### config.mk
export PLATFORM = asap7
export DESIGN_NAME = seg_scan_flat
export DESIGN_NICKNAME = d
export VERILOG_FILES = /design/src/rtl/seg_pkg.sv /design/src/rtl/seg_scan_if.sv /design/src/rtl/tick_gen.sv /design/src/rtl/seg_scan.sv /design/src/flat_wrapper.sv
export SDC_FILE = /design/constraint.sdc
export NUM_CORES = 1
export LEC_CHECK = 0
export BUFFER_PORTS_ARGS = -buffer_cell BUFx2_ASAP7_75t_R
export CAP_MARGIN = 10
export CELL_PAD_IN_SITES_DETAIL_PLACEMENT = 1
export CELL_PAD_IN_SITES_GLOBAL_PLACEMENT = 1
export CORE_MARGIN = 1.5
export CORE_UTILIZATION = 43
export CORNER = TC
export CTS_CLUSTER_DIAMETER = 50
export DETAILED_ROUTE_END_ITERATION = 10
export PLACE_DENSITY_LB_ADDON = 0.1
export SYNTH_ARGS = -nofsm -noshare
export SYNTH_HDL_FRONTEND = slang
export SYNTH_HIERARCHICAL = 1
export SYNTH_MINIMUM_KEEP_SIZE = 0
export SYNTH_SLANG_ARGS = --single-unit
### constraint.sdc
# times in ps, capacitances in fF
create_clock -name clk -period 340 [get_ports clk]
set_clock_uncertainty 15 [all_clocks]
set_input_delay 68 -clock clk [delete_from_list [all_inputs] [get_ports clk]]
set_output_delay 68 -clock clk [all_outputs]
set_load 5 [all_outputs]
### src/rtl/seg_pkg.sv
// Shared definitions for the 7-segment display blocks: digit width,
// default parameter values and the digit-select helper.
package seg_pkg;

  localparam int SEG_DIGIT_W            = 4;
  localparam int SEG_MAX_DIGITS         = 8;
  localparam int SEG_NUM_DIGITS_DEF     = 6;
  localparam int SEG_CLK_DIV_DEF        = 50000;
  localparam bit SEG_SEL_ACTIVE_LOW_DEF = 1'b1;

  // One-hot select for digit idx, inverted when the common lines are active low.
  // Callers keep only the low NUM_DIGITS bits.
  function automatic logic [SEG_MAX_DIGITS-1:0] sel_onehot(input logic [2:0] idx,
                                                           input logic       active_low);
    logic [SEG_MAX_DIGITS-1:0] oh;
    oh      = '0;
    oh[idx] = 1'b1;
    return active_low ? ~oh : oh;
  endfunction

endpackage

### src/rtl/seg_scan_if.sv
// Host-side bundle of the scanner: value/load/control in, digit nibble,
// digit select and pending flag out.
interface seg_scan_if
  import seg_pkg::*;
#(
  parameter int NUM_DIGITS = SEG_NUM_DIGITS_DEF
);

  logic [SEG_DIGIT_W*NUM_DIGITS-1:0] data_in;
  logic                              load;
  logic                              en;
  logic                              blank_lz;
  logic [SEG_DIGIT_W-1:0]            data_disp;
  logic [NUM_DIGITS-1:0]             sel;
  logic                              pending;

  modport master (
    output data_in, load, en, blank_lz,
    input  data_disp, sel, pending
  );

  modport slave (
    input  data_in, load, en, blank_lz,
    output data_disp, sel, pending
  );

endinterface

### src/rtl/tick_gen.sv
// Free-running prescaler: counts 0..DIV-1 and flags the last count.
module tick_gen #(
  parameter int DIV = 4
) (
  input  logic clk,
  input  logic rst,
  output logic tick
);

  localparam int               W        = (DIV > 1) ? $clog2(DIV) : 1;
  localparam logic [W-1:0]     CNT_LAST = W'(DIV - 1);

  logic [W-1:0] div_cnt_q, div_cnt_d;

  // Next count: wrap to zero after the last slot cycle.
  always_comb begin
    div_cnt_d = div_cnt_q + 1'b1;
    if (div_cnt_q == CNT_LAST) begin
      div_cnt_d = '0;
    end
  end

  // Counter register.
  always_ff @(posedge clk) begin
    if (rst) begin
      div_cnt_q <= '0;
    end else begin
      div_cnt_q <= div_cnt_d;
    end
  end

  assign tick = (div_cnt_q == CNT_LAST);

endmodule

### src/rtl/seg_scan.sv
// Time-multiplexed digit scanner. New values are staged in pend and only
// committed to disp at a frame boundary, so a frame never mixes two values.
module seg_scan
  import seg_pkg::*;
#(
  parameter int NUM_DIGITS     = SEG_NUM_DIGITS_DEF,
  parameter int CLK_DIV        = SEG_CLK_DIV_DEF,
  parameter bit SEL_ACTIVE_LOW = SEG_SEL_ACTIVE_LOW_DEF
) (
  input  logic       clk,
  input  logic       rst,
  seg_scan_if.slave  bus
);

  localparam int                    IDX_W    = $clog2(NUM_DIGITS);
  localparam int                    DATA_W   = SEG_DIGIT_W * NUM_DIGITS;
  localparam logic [IDX_W-1:0]      IDX_LAST = IDX_W'(NUM_DIGITS - 1);
  localparam logic [NUM_DIGITS-1:0] SEL_IDLE = SEL_ACTIVE_LOW ? '1 : '0;

  logic                   tick;
  logic                   frame_end;
  logic [IDX_W-1:0]       idx_q, idx_d;
  logic [DATA_W-1:0]      disp_q, disp_d;
  logic [DATA_W-1:0]      pend_q, pend_d;
  logic                   pending_q, pending_d;
  logic [SEG_DIGIT_W-1:0] data_disp_q, data_disp_d;
  logic [NUM_DIGITS-1:0]  sel_q, sel_d;
  logic [SEG_DIGIT_W-1:0] nib [NUM_DIGITS];
  logic [NUM_DIGITS-1:0]  blank;
  logic [SEG_MAX_DIGITS-1:0] sel_full;

  tick_gen #(
    .DIV (CLK_DIV)
  ) u_tick (
    .clk  (clk),
    .rst  (rst),
    .tick (tick)
  );

  assign frame_end = tick && (idx_q == IDX_LAST);

  // Per-digit nibble split and leading-zero detection (digit 0 is never blanked).
  for (genvar gi = 0; gi < NUM_DIGITS; gi++) begin : g_digit
    assign nib[gi] = disp_q[gi*SEG_DIGIT_W +: SEG_DIGIT_W];
    if (gi == 0) begin : g_lsd
      assign blank[gi] = 1'b0;
    end else begin : g_upper
      assign blank[gi] = bus.blank_lz && (disp_q[DATA_W-1:gi*SEG_DIGIT_W] == '0);
    end
  end

  // Digit index, load staging/commit and the next output values.
  always_comb begin
    idx_d       = idx_q;
    disp_d      = disp_q;
    pend_d      = pend_q;
    pending_d   = pending_q;
    data_disp_d = nib[idx_q];
    sel_d       = SEL_IDLE;
    sel_full    = sel_onehot(3'(idx_q), SEL_ACTIVE_LOW);

    if (tick) begin
      idx_d = frame_end ? '0 : idx_q + 1'b1;
    end

    // A load coinciding with the boundary bypasses pend and wins over it.
    if (bus.load && !frame_end) begin
      pend_d    = bus.data_in;
      pending_d = 1'b1;
    end else if (frame_end && bus.load) begin
      disp_d    = bus.data_in;
      pending_d = 1'b0;
    end else if (frame_end && pending_q) begin
      disp_d    = pend_q;
      pending_d = 1'b0;
    end

    if (bus.en && !blank[idx_q]) begin
      sel_d = sel_full[NUM_DIGITS-1:0];
    end
  end

  // State and output registers.
  always_ff @(posedge clk) begin
    if (rst) begin
      idx_q       <= '0;
      disp_q      <= '0;
      pend_q      <= '0;
      pending_q   <= 1'b0;
      data_disp_q <= '0;
      sel_q       <= SEL_IDLE;
    end else begin
      idx_q       <= idx_d;
      disp_q      <= disp_d;
      pend_q      <= pend_d;
      pending_q   <= pending_d;
      data_disp_q <= data_disp_d;
      sel_q       <= sel_d;
    end
  end

  assign bus.data_disp = data_disp_q;
  assign bus.sel       = sel_q;
  assign bus.pending   = pending_q;

endmodule

### src/flat_wrapper.sv
// flat-port wrapper written by rule: the top's interface ports become plain ports
module seg_scan_flat import seg_pkg::*;
#(
  parameter int NUM_DIGITS     = SEG_NUM_DIGITS_DEF,
  parameter int CLK_DIV        = SEG_CLK_DIV_DEF,
  parameter bit SEL_ACTIVE_LOW = SEG_SEL_ACTIVE_LOW_DEF
)
  (clk, rst, bus_data_in, bus_load, bus_en, bus_blank_lz, bus_data_disp, bus_sel, bus_pending);
  seg_scan_if #(.NUM_DIGITS(NUM_DIGITS)) bus_i ();
  input  logic clk;
  input  logic rst;
  input wire logic [$bits(bus_i.data_in)-1:0] bus_data_in;
  input wire logic [$bits(bus_i.load)-1:0] bus_load;
  input wire logic [$bits(bus_i.en)-1:0] bus_en;
  input wire logic [$bits(bus_i.blank_lz)-1:0] bus_blank_lz;
  output wire logic [$bits(bus_i.data_disp)-1:0] bus_data_disp;
  output wire logic [$bits(bus_i.sel)-1:0] bus_sel;
  output wire logic [$bits(bus_i.pending)-1:0] bus_pending;
  assign bus_i.data_in = bus_data_in;
  assign bus_i.load = bus_load;
  assign bus_i.en = bus_en;
  assign bus_i.blank_lz = bus_blank_lz;
  assign bus_data_disp = bus_i.data_disp;
  assign bus_sel = bus_i.sel;
  assign bus_pending = bus_i.pending;
  seg_scan #(.NUM_DIGITS(NUM_DIGITS), .CLK_DIV(CLK_DIV), .SEL_ACTIVE_LOW(SEL_ACTIVE_LOW)) u_core (.clk(clk), .rst(rst), .bus(bus_i));
endmodule
=== After elaboration in Yosys (flattened, before gate mapping) ===
Cells that the tools add are included.

* Register bits: 78
* Input bits: 29
* Output and inout port bits: 11
* Logic and storage cells: 54

* $add $sub $neg: 2
* Magnitude comparators: 3
* Equal/unequal tests: 2
* Muxes and demuxes: 13
* Bitwise gates (word level): 4
* Reduce and logical (&&, ||, !) cells: 23

{| class="wikitable"
|+ Operators by type and width
! cell !! count
|-
| two-way mux 24 bit || 2
|-
| zero test 20 bit || 1
|-
| adder 16 x 1 -> 16 bit (second input constant) || 1
|-
| equality test 16 bit (second input constant) || 1
|-
| zero test 16 bit || 1
|-
| binary-select mux 4 bit (select 3 bit) || 1
|-
| zero test 12 bit || 1
|-
| logical AND 1 bit || 11
|-
| zero test 8 bit || 1
|-
| two-way mux 4 bit || 2
|-
| inverter 6 bit || 1
|-
| two-way mux 1 bit || 5
|-
| greater-or-equal comparator 4 bit (second input constant) || 1
|-
| zero test 4 bit || 1
|-
| less-than comparator 3 x 4 -> 1 bit (second input constant) || 1
|-
| inverter 3 -> 4 bit || 1
|-
| OR reduction 2 bit || 2
|-
| adder 3 x 1 -> 3 bit (second input constant) || 1
|-
| binary-select mux 1 bit (select 3 bit) || 1
|-
| demux 1 bit (select 3 bit) || 1
|-
| equality test 3 bit (second input constant) || 1
|-
| greater-or-equal comparator 3 x 1 -> 1 bit (second input constant) || 1
|-
| two-way mux 3 bit || 1
|-
| nonzero test 3 bit || 1
|-
| 4 further kinds || 6
|}

=== Longest topological paths before layout ===
Gate-level depths: netlist of run 1.

* Depth after elaboration: 8
* Mapped depth: 10
* Mapped depth without buffers: 7

=== Hierarchy ===
Netlist of run 1, hierarchy kept.

{| class="wikitable"
|+ Modules (own cells, without submodules)
! module !! times used !! cells an instance !! area an instance (µm²) !! sequential area each (µm²)
|-
| seg_scan || 1 || 348 || 45.300 || 18.079
|-
| tick_gen || 1 || 76 || 10.658 || 4.666
|}

=== Worst setup path before layout of run 1 ===
OpenSTA, ideal clock, no wires.

* Kind: register to register
* Start: register u_core.u_tick.div_cnt_q[0]
* End: register u_core.disp_q[2]
* Setup time: 20.2 ps
* Arrival time: 335.8 ps
* Slack: -30.9 ps
* Cell stages (with the launch flop): 10
* Period minus slack after synthesis: 370.9 ps
* Cell sequence: DFFHQNx1 -> OR4x2 -> OR4x1 -> NOR3x1 -> INVx1 -> OR5x1 -> BUFx6f -> BUFx12f -> AOI22x1 -> OA211x2

* Word-level cells in the longest chain between the ends: 6
* Elaborated cells on any way between the ends: 10
* Those cells by class: eq/ne (1); mux (1); bitwise (1); reduce/logical (7)

{| class="wikitable"
|+ RTL lines
! item !! line !! RTL
|-
| start, declared || tick_gen.sv:13 || <nowiki>logic [W-1:0] div_cnt_q, div_cnt_d;</nowiki>
|-
| start signal, assigned || tick_gen.sv:28 || <nowiki>div_cnt_q <= div_cnt_d;</nowiki>
|-
| equality test 16 bit * || tick_gen.sv:32 || <nowiki>assign tick = (div_cnt_q == CNT_LAST);</nowiki>
|-
| named net u_core.tick || seg_scan.sv:20 || <nowiki>logic tick;</nowiki>
|-
| logical AND 1 bit * || seg_scan.sv:40 || <nowiki>assign frame_end = tick && (idx_q == IDX_LAST);</nowiki>
|-
| zero test 1 bit || seg_scan.sv:67 || <nowiki>if (bus.load && !frame_end) begin</nowiki>
|-
| logical AND 1 bit || seg_scan.sv:67 ||
|-
| inverter 1 bit (no source line) || - ||
|-
| AND reduction 2 bit (no source line) || - ||
|-
| end signal, assigned || seg_scan.sv:94 || <nowiki>disp_q <= disp_d;</nowiki>
|-
| end, declared || seg_scan.sv:23 || <nowiki>logic [DATA_W-1:0] disp_q, disp_d;</nowiki>
|}

Mark *: on every way through the listed nets, which the timed path passes. The rest lies on a longest branch.
A chain may end at the register's enable or synchronous reset.

=== Final worst setup path of run 1 ===
* Start: register u_core.u_tick.div_cnt_q[2]
* End: register u_core.disp_q[11]

Same word-level chain as after synthesis.

==> tab_implementation.tex, run 1 <==
\begin{tabular}{lr}
\hline
Metric & Value \\
\hline
\multicolumn{2}{l}{\textbf{Placed design}} \\
Count of port buffers added during placement & 39 \\
Weighted congestion reported at the end of routability-driven placement & 0.518 \\
Sum of net half-perimeters after detailed placement & 785 µm \\
Worst slack at placement & -22.1 ps \\
\multicolumn{2}{l}{\textbf{Global route}} \\
Largest net degree at the start of global routing & between 50 and 60 \\
M4 Resource Use GR & around 1.9\% \\
Global route overflow & 0 \\
Most utilized layer in the global route result & M2 \\
Overall track demand over capacity in global routing & 6.86\% \\
M2 capacity usage during global routing & 16.1\% \\
Vias in the first global route & 3778 \\
M3 usage in global routing & 13.0\% \\
First-pass GRT wire length & 1860 µm \\
\multicolumn{2}{l}{\textbf{STA}} \\
Unrepaired setup endpoints after global routing & yes \\
Minimum clock period & $\sim$350 ps \\
Setup-failing EPs final & 48 \\
Max-slew violations & 0 \\
Worst-case hold slack & 19.3 ps \\
Post-route fraction of the period consumed by the critical path & 102\% \\
Normalized max-slew margin & 65.2\% \\
Post-route worst setup slack & -8.30 ps \\
Number of hold violations in the final report & 0 \\
Measured slew at the worst slew-check pin & 111 ps \\
Setup TNS & -199 ps \\
Peak Freq & between 2000 and 3000 MHz \\
\multicolumn{2}{l}{\textbf{Worst setup path}} \\
Kind of critical path & register to register \\
Setup crit end kind & register \\
Crit start category & register \\
Data arrival time at the worst-slack endpoint & 384 ps \\
Worst path required time & 376 ps \\
Maximum fanout along the worst path & 13 \\
\multicolumn{2}{l}{\textbf{Pwr}} \\
Switching fraction of total power & 23.7\% \\
Int Pwr & between 0.0003 and 0.0004 W \\
Share of total power in sequential cells & between 50\% and 60\% \\
Peak supply drop & 2.85 mV \\
Power per standard cell area & between 8000 and 9000 nW/µm² \\
Net switching power of the design & 0.000124 W \\
Leakage power summed over all cells & 65.3 nW \\
Combinational share of power & 8.9\% \\
Share of power burned in the clock network & 36.8\% \\
\multicolumn{2}{l}{\textbf{Detailed routing}} \\
Post-DRT Antenna Nets & 0 \\
Routed WL & 1130 µm \\
Pre-Repair DR Iteration Count & 3 \\
Number of DRC violations after detailed-routing iteration 0 & 89 \\
M3 Routed Length & 528 µm \\
Routed via count & 3873 \\
Routed via count divided by cell count & approximately 6.9 \\
Routed length on M4 & 58 µm \\
M2 Routed Length & 506 µm \\
DRC viols & 0 \\
Post-DR wirelength/cell & between 1.5 and 2 µm \\
\multicolumn{2}{l}{\textbf{Logic synthesis}} \\
Netlist area before placement & 56.0 µm² \\
Total number of yosys warnings & 34 \\
Cell types with the highest counts after synthesis & DFFHQNx1 (78), INVx1 (68), OA211x2 (64) \\
Most used flip-flop cell after synthesis & DFFHQNx1 \\
Area leader, netlist & DFFHQNx1 \\
Instance count of the mapped netlist & 424 \\
Distinct cell type count after synthesis & 28 \\
Cell types with the largest area share after synthesis & DFFHQNx1 (41\%), OA211x2 (13\%), OAI21x1 (6.5\%), AOI22x1 (6.3\%), INVx1 (5.3\%) \\
Fraction of the yosys area taken by sequential cells & between 40\% and 50\% \\
Flop and latch count out of synthesis & 78 \\
Cell with the most instances after synthesis & DFFHQNx1 \\
Net count of the mapped netlist & 453 \\
Post-synth top area share & 40.6\% \\
Post-synth ARST share & 0\% \\
Synthesized area per cell & 0.132 µm² \\
\multicolumn{2}{l}{\textbf{Final layout}} \\
Share of cells above drive strength 1 & 39.3\% \\
Share of the core filled with cells & 50.7\% \\
Area growth from synthesis to layout & 14.3\% \\
NumNets Final & 507 \\
Count of antenna diodes in the layout & 0 \\
\multicolumn{2}{l}{\textbf{Floorplanning}} \\
Width of the die & around 14 µm \\
Height of the die & 14.4 µm \\
Core Area & 126 µm² \\
Boundary pin count & 40 \\
Area enclosed by the die boundary & 208 µm² \\
Row Count & 41 \\
Starting density of the core & $\sim$44\% \\
\multicolumn{2}{l}{\textbf{Clocking}} \\
H-tree Lvls & 3 \\
Clk Latency, worst-skew pair & about 64 ps \\
Longest Clk Path Bufs & 2 \\
Clock root buffer master & BUFx4 \\
Sinks on the clock net & 78 \\
Clock transition at the registers of the reported paths & around 25 ps \\
Total clock buffers created by CTS & 9 \\
CTS tree & built \\
\multicolumn{2}{l}{\textbf{Run status}} \\
Failing checks & setup timing \\
Result of the run & complete, but fails checks \\
\multicolumn{2}{l}{\textbf{Worst hold path}} \\
Worst Hold Class & input pin to register \\
\multicolumn{2}{l}{\textbf{Flow run}} \\
Max-cap violations & 0 \\
\hline
\end{tabular}
state kept, by name (all words and copies together) (netlist names):
register	cells
u_core/bus.sel	6
u_core/idx_q	3
u_core/u_tick/div_cnt_q	16
u_core/pend_q	24
u_core/bus.pending	1
u_core/bus.data_disp	4
u_core/disp_q	24
through the flow:
| step | total power [W] | instances | area [µm²] |
|---|---|---|---|
| global route | 0.000536 | 565 | 63.9 |
| global placement | 0.000339 | 539 | 60.5 |
| finish | 0.000522 | 565 | 63.9 |
| CTS | 0.000525 | 564 | 63.7 |
| floorplan | 0.000330 | 424 | 56.0 |
| detailed placement | 0.000340 | 539 | 60.5 |
power by group through the flow:
stage	registers [W]	logic (W)	clock network, W
after global routing	0.000284	0.0000496	0.000203
after global placement	0.000295	0.0000442	0
after CTS	0.000283	0.0000467	0.000195
after detailed placement	0.000295	0.0000446	0
final	0.000283	0.0000465	0.000192
after floorplan	0.000295	0.0000355	0
final timing paths:
kind / start / to / slack, ps / cells after the start
max: u_core/u_tick/div_cnt_q[2] / u_core/disp_q[11] / -8 / 9
min: bus_data_in[19] / u_core/pend_q[19] / 19 / 2
max reg2reg: u_core/u_tick/div_cnt_q[2] / u_core/disp_q[11] / -8 / 9
min reg2reg: u_core/u_tick/div_cnt_q[6] / u_core/u_tick/div_cnt_q[6] / 52 / 2
routing by layer:
metal | part of all wire, % | vias to the layer above
M7 | 0 | -
M6 | 0 | 0
M5 | 3.1 | 0
M4 | 5.1 | 27
M3 | 47 | 109
M2 | 45 | 2138
M1 | - | 1599
cell usage in the layout, fill, tap and decap left out, types with 2 or more instances in the layout:
cell type,n
AND2x2,7
AND3x1,11
AND4x1,2
AND5x1,4
AO21x1,28
AOI22x1,24
BUFx10,3
BUFx12f,2
BUFx2,40
BUFx3,24
BUFx4,9
BUFx4f,2
BUFx6f,12
DFFHQNx1,78
INVx1,68
NAND2x1,22
NOR2x1,3
OA211x2,64
OA21x2,13
OAI21x1,31
OR2x2,3
OR3x1,7
OR4x1,11
OR5x1,3
XOR2x2,3
critical path: stages, from the launching register on:
cell	delay [ps]
DFFHQNx1	58
OR4x2	49
OR4x1	41
NOR3x1	19
BUFx3	22
AND4x2	33
BUFx6f	27
BUFx12f	23
AO21x1	19
OA211x2	26
cell families (layout without fill, tap and decap cells):
| kind of cell | after synthesis | in the layout | synth area share, % |
|---|---|---|---|
| AO/OA/AOI/OAI | 161 | 161 | 33.2 |
| buffers and inverters | 104 | 163 | 12.1 |
| flip-flops | 78 | 78 | 40.6 |
| AND/OR/NAND/NOR | 77 | 77 | 12.9 |
| XOR/XNOR | 4 | 4 | 1.15 |
what timing repair did:
| action | 4_1_cts | 5_1_grt |
|---|---|---|
| pin swaps | 1 | 8 |
| hold buffers | 0 | 0 |
| resized for setup | 15 | 4 |
| cloned | 5 | 0 |
| endpoints found under the setup margin | 48 | 48 |
| setup buffers | 4 | 1 |
layout make-up:
cell class	count	area, µm²
sequential	78	22.7
inverter	70	3.15
clock inverter	1	0.0729
fill	872	62.2
multi-input combinational	242	26.5
timing repair buffer	77	7.22
tap	82	2.39
clock buffer	15	1.84
No activity file was read; power rests on OpenSTA's default activity.
==> run 2: changes to the inputs <==
CTS_BUF_LIST = BUFx16f_ASAP7_75t_R   (was unset)
GPL_TIMING_DRIVEN = 0   (was unset)
TNS_END_PERCENT = 100   (was unset)
==> run 2 against run 1 <==
  * Wire length rose by 8.4%
  * Non-clock buffer count rose by 12
  * First-iteration DRC count fell by 21%
  * Sequential share of layout area fell by 1.5 points
  * Worst hold slack improved by 20 ps
  * The flow still finishes with violations (setup timing)
  * Sequential power rose by 2%
  * Largest power group is now the clock network
  * Fmax fell by 3.3%
  * Clock power rose by 54%
  * Die area did not move
  * Global-route usage rose by 0.49 points
  * Power rose by 22%
  * Combinational power rose by 6.2%
==> tab_implementation.tex, run 2 (synthesis results as in run 1) <==
\begin{tabular}{lr}
\hline
Metric & Value \\
\hline
\multicolumn{2}{l}{\textbf{Run status}} \\
Result of the run & complete, but fails checks \\
Failing checks & setup timing \\
\multicolumn{2}{l}{\textbf{Clocking}} \\
Clk Latency, worst-skew pair & 48 ps (-16 ps) \\
Clock transition at the registers of the reported paths & 12 ps (-13 ps) \\
Total clock buffers created by CTS & 9 (unchanged) \\
Total of hold buffers inserted after clock tree synthesis & 0 (unchanged) \\
CTS tree & built \\
Longest Clk Path Bufs & 2 (unchanged) \\
Sinks on the clock net & 78 (unchanged) \\
H-tree Lvls & 3 (unchanged) \\
Clock root buffer master & BUFx16f \\
\multicolumn{2}{l}{\textbf{Final layout}} \\
Count of antenna diodes in the layout & 0 (unchanged) \\
Most common cell after layout, fill and taps aside & DFFHQNx1 \\
Largest registers & u\_core/disp\_q x24, u\_core/pend\_q x24, u\_core/u\_tick/div\_cnt\_q x16 \\
Area growth from synthesis to layout & 19.3\% \\
NumNets Final & 519 (+2.4\%) \\
Most frequent cells in the layout & DFFHQNx1 (78), INVx1 (71), OA211x2 (64) \\
Share of the core filled with cells & 52.9\% (+2.2 points) \\
Share of cells above drive strength 1 & 40.1\% (+0.74 points) \\
\multicolumn{2}{l}{\textbf{Worst setup path}} \\
Cell chain of the critical path & OR4x2 -> OR4x1 -> NOR3x1 -> BUFx3 -> AND4x2 -> BUFx6f -> BUFx6f -> AO21x1 -> OA211x2 \\
Master of the slowest instance on the critical path & DFFHQNx1 \\
Setup crit end kind & register \\
Maximum fanout along the worst path & 7 (-6) \\
Reg2reg path depth & 9 (unchanged) \\
Kind of critical path & register to register \\
Cell mode on critical path & BUFx6f \\
Delay of the slowest cell on the worst path & 53 ps (-5 ps) \\
Crit start category & register \\
Slack of the worst reg-to-reg path & -20 ps (-12 ps) \\
Launch point of the critical path & u\_core/u\_tick/div\_cnt\_q[0] \\
Worst path required time & 358 ps (-18 ps) \\
Worst reg2reg startpoint & u\_core/u\_tick/div\_cnt\_q[0] \\
Critical Path End & u\_core/disp\_q[0] \\
End of the worst register-to-register path & u\_core/disp\_q[0] \\
Data arrival time at the worst-slack endpoint & 379 ps (-6 ps) \\
\multicolumn{2}{l}{\textbf{Pwr}} \\
Share of total power in sequential cells & 45.5\% (-8.8 points) \\
Power per standard cell area & 9500 nW/µm² (+16\%) \\
Int Pwr & 0.000490 W (+23\%) \\
Combinational share of power & 7.8\% (-1.1 points) \\
Total power & 0.000634 W (+22\%) \\
Peak supply drop & 3.86 mV (+35\%) \\
Share of power burned in the clock network & 46.7\% (+9.9 points) \\
Leakage power summed over all cells & 70.4 nW (+8.0\%) \\
Switching fraction of total power & 22.6\% (-1.1 points) \\
Net switching power of the design & 0.000144 W (+16\%) \\
\multicolumn{2}{l}{\textbf{Placed design}} \\
Weighted congestion reported at the end of routability-driven placement & 0.528 (+2.0\%) \\
Count of port buffers added during placement & 38 (-2.6\%) \\
Sum of net half-perimeters after detailed placement & 891 µm (+14\%) \\
\multicolumn{2}{l}{\textbf{Detailed routing}} \\
DRC viols & 0 (unchanged) \\
Pre-Repair DR Iteration Count & 4 (+1) \\
Post-DRT Antenna Nets & 0 (unchanged) \\
Routed via count & 4011 (+3.6\%) \\
Routed WL & 1220 µm (+8.4\%) \\
Post-DR wirelength/cell & 2.13 µm (+6.3\%) \\
M2 Routed Length & 508 µm (+0.40\%) \\
Routed length on M4 & 80 µm (+38\%) \\
Uppermost routed layer & M5 \\
Routed via count divided by cell count & 6.96 (+1.6\%) \\
M3 Routed Length & 605 µm (+15\%) \\
Number of DRC violations after detailed-routing iteration 0 & 70 (-21\%) \\
\multicolumn{2}{l}{\textbf{Floorplanning}} \\
Width of the die & 14.4 µm (unchanged) \\
Height of the die & 14.4 µm (unchanged) \\
Row Count & 41 (unchanged) \\
Core Area & 126 µm² (unchanged) \\
Starting density of the core & 44.4\% (unchanged) \\
Area enclosed by the die boundary & 208 µm² (unchanged) \\
Boundary pin count & 40 (unchanged) \\
\multicolumn{2}{l}{\textbf{STA}} \\
Measured slew at the worst slew-check pin & 63.6 ps (-47.7 ps) \\
Setup-failing EPs final & 44 (-8.3\%) \\
Peak Freq & 2780 MHz (-3.3\%) \\
Post-route fraction of the period consumed by the critical path & 106\% (+3.5 points) \\
Unrepaired setup endpoints after global routing & yes \\
Max-slew violations & 0 (unchanged) \\
Post-route worst setup slack & -20.1 ps (-11.8 ps) \\
Number of hold violations in the final report & 0 (unchanged) \\
Minimum clock period & 360 ps (+11.8 ps) \\
Normalized max-slew margin & 80.1\% (+15 points) \\
\multicolumn{2}{l}{\textbf{Global route}} \\
Largest net degree at the start of global routing & 12 (-80\%) \\
Vias in the first global route & 3886 (+2.9\%) \\
Overall track demand over capacity in global routing & 7.36\% (+0.49 points) \\
First-pass GRT wire length & 1970 µm (+5.6\%) \\
Global route overflow & 0 (unchanged) \\
\multicolumn{2}{l}{\textbf{Flow run}} \\
Max-cap violations & 0 (unchanged) \\
\multicolumn{2}{l}{\textbf{Worst hold path}} \\
Worst Hold Class & input pin to register \\
\hline
\end{tabular}
run 2: cell types whose count changed in the layout (fill, tap and decap cells not counted), sizes merged:
cell  change
BUF       +6
INV       +5
run 2: how the worst min path moves through the flow:
| stage | depth (start not counted) | startpoint | slack [ps] | to |
|---|---|---|---|---|
| final | 2 | bus_data_in[2] | 39 | u_core/pend_q[2] |
| after CTS | 2 | bus_data_in[11] | 38 | u_core/pend_q[11] |
| after global placement | 2 | u_core/u_tick/div_cnt_q[3] | 50 | u_core/u_tick/div_cnt_q[3] |
| after global routing | 2 | bus_data_in[11] | 38 | u_core/pend_q[11] |
| after floorplan | 2 | u_core/u_tick/div_cnt_q[3] | 48 | u_core/u_tick/div_cnt_q[3] |
| after detailed placement | 2 | u_core/u_tick/div_cnt_q[3] | 52 | u_core/u_tick/div_cnt_q[3] |
run 2: power groups by stage:
stage / combinational, W / sequential (W) / clock [W]
after floorplan: 0.0000355 / 0.000295 / 0
after global placement: 0.0000471 / 0.000295 / 0
after detailed placement: 0.0000475 / 0.000295 / 0
after CTS: 0.0000493 / 0.000289 / 0.000298
after global routing: 0.0000523 / 0.000289 / 0.000307
final: 0.0000494 / 0.000289 / 0.000296
run 2: final cells by class:
type / instances / area (µm²)
Buffer: 34 / 3.94
Clock buffer: 9 / 2.89
Clock inverter: 6 / 0.306
Fill cell: 879 / 59.4
Inverter: 70 / 3.15
Multi-Input combinational cell: 242 / 26.5
Sequential cell: 78 / 22.7
Tap cell: 82 / 2.39
Timing Repair Buffer: 55 / 4.81
run 2: timing repair:
action / CTS / global route
gates cloned: 4 / 0
hold endpoints to repair: 0 / 0
setup endpoints to repair: 48 / 48
setup buffers: 11 / 2
gates resized for setup: 19 / 1
pin swaps: 4 / 5
run 2: layer usage:
| metal | vias to the layer above | GRT usage [%] |
|---|---|---|
| M1 | 1622 | - |
| M2 | 2206 | 16.3 |
| M3 | 154 | 14.8 |
| M4 | 29 | 2.68 |
| M5 | 0 | 2.04 |
| M6 | 0 | 0 |
| M7 | - | 0 |
run 2: per-stage QoR:
stage,std cells,hold WS (ps),instance area [µm²],worst slack (ps),setup TNS [ps]
2_1_floorplan,424,48.4,56.0,-28.7,-1039
3_3_place_gp,544,49.8,61.1,-60.5,-2574
3_5_place_dp,544,51.7,61.1,-60.2,-2584
4_1_cts,574,38.1,66.6,-32.1,-1205
5_1_grt,576,38.4,66.8,-24.9,-945
6_report,576,39.1,66.8,-20.1,-673
run 2: worst max-delay path: cells and delay by family (launching register included):
family	cells	cell delay, ps
compound gates	2	45
buf+inv	3	74
flops	1	53
simple gates	4	156
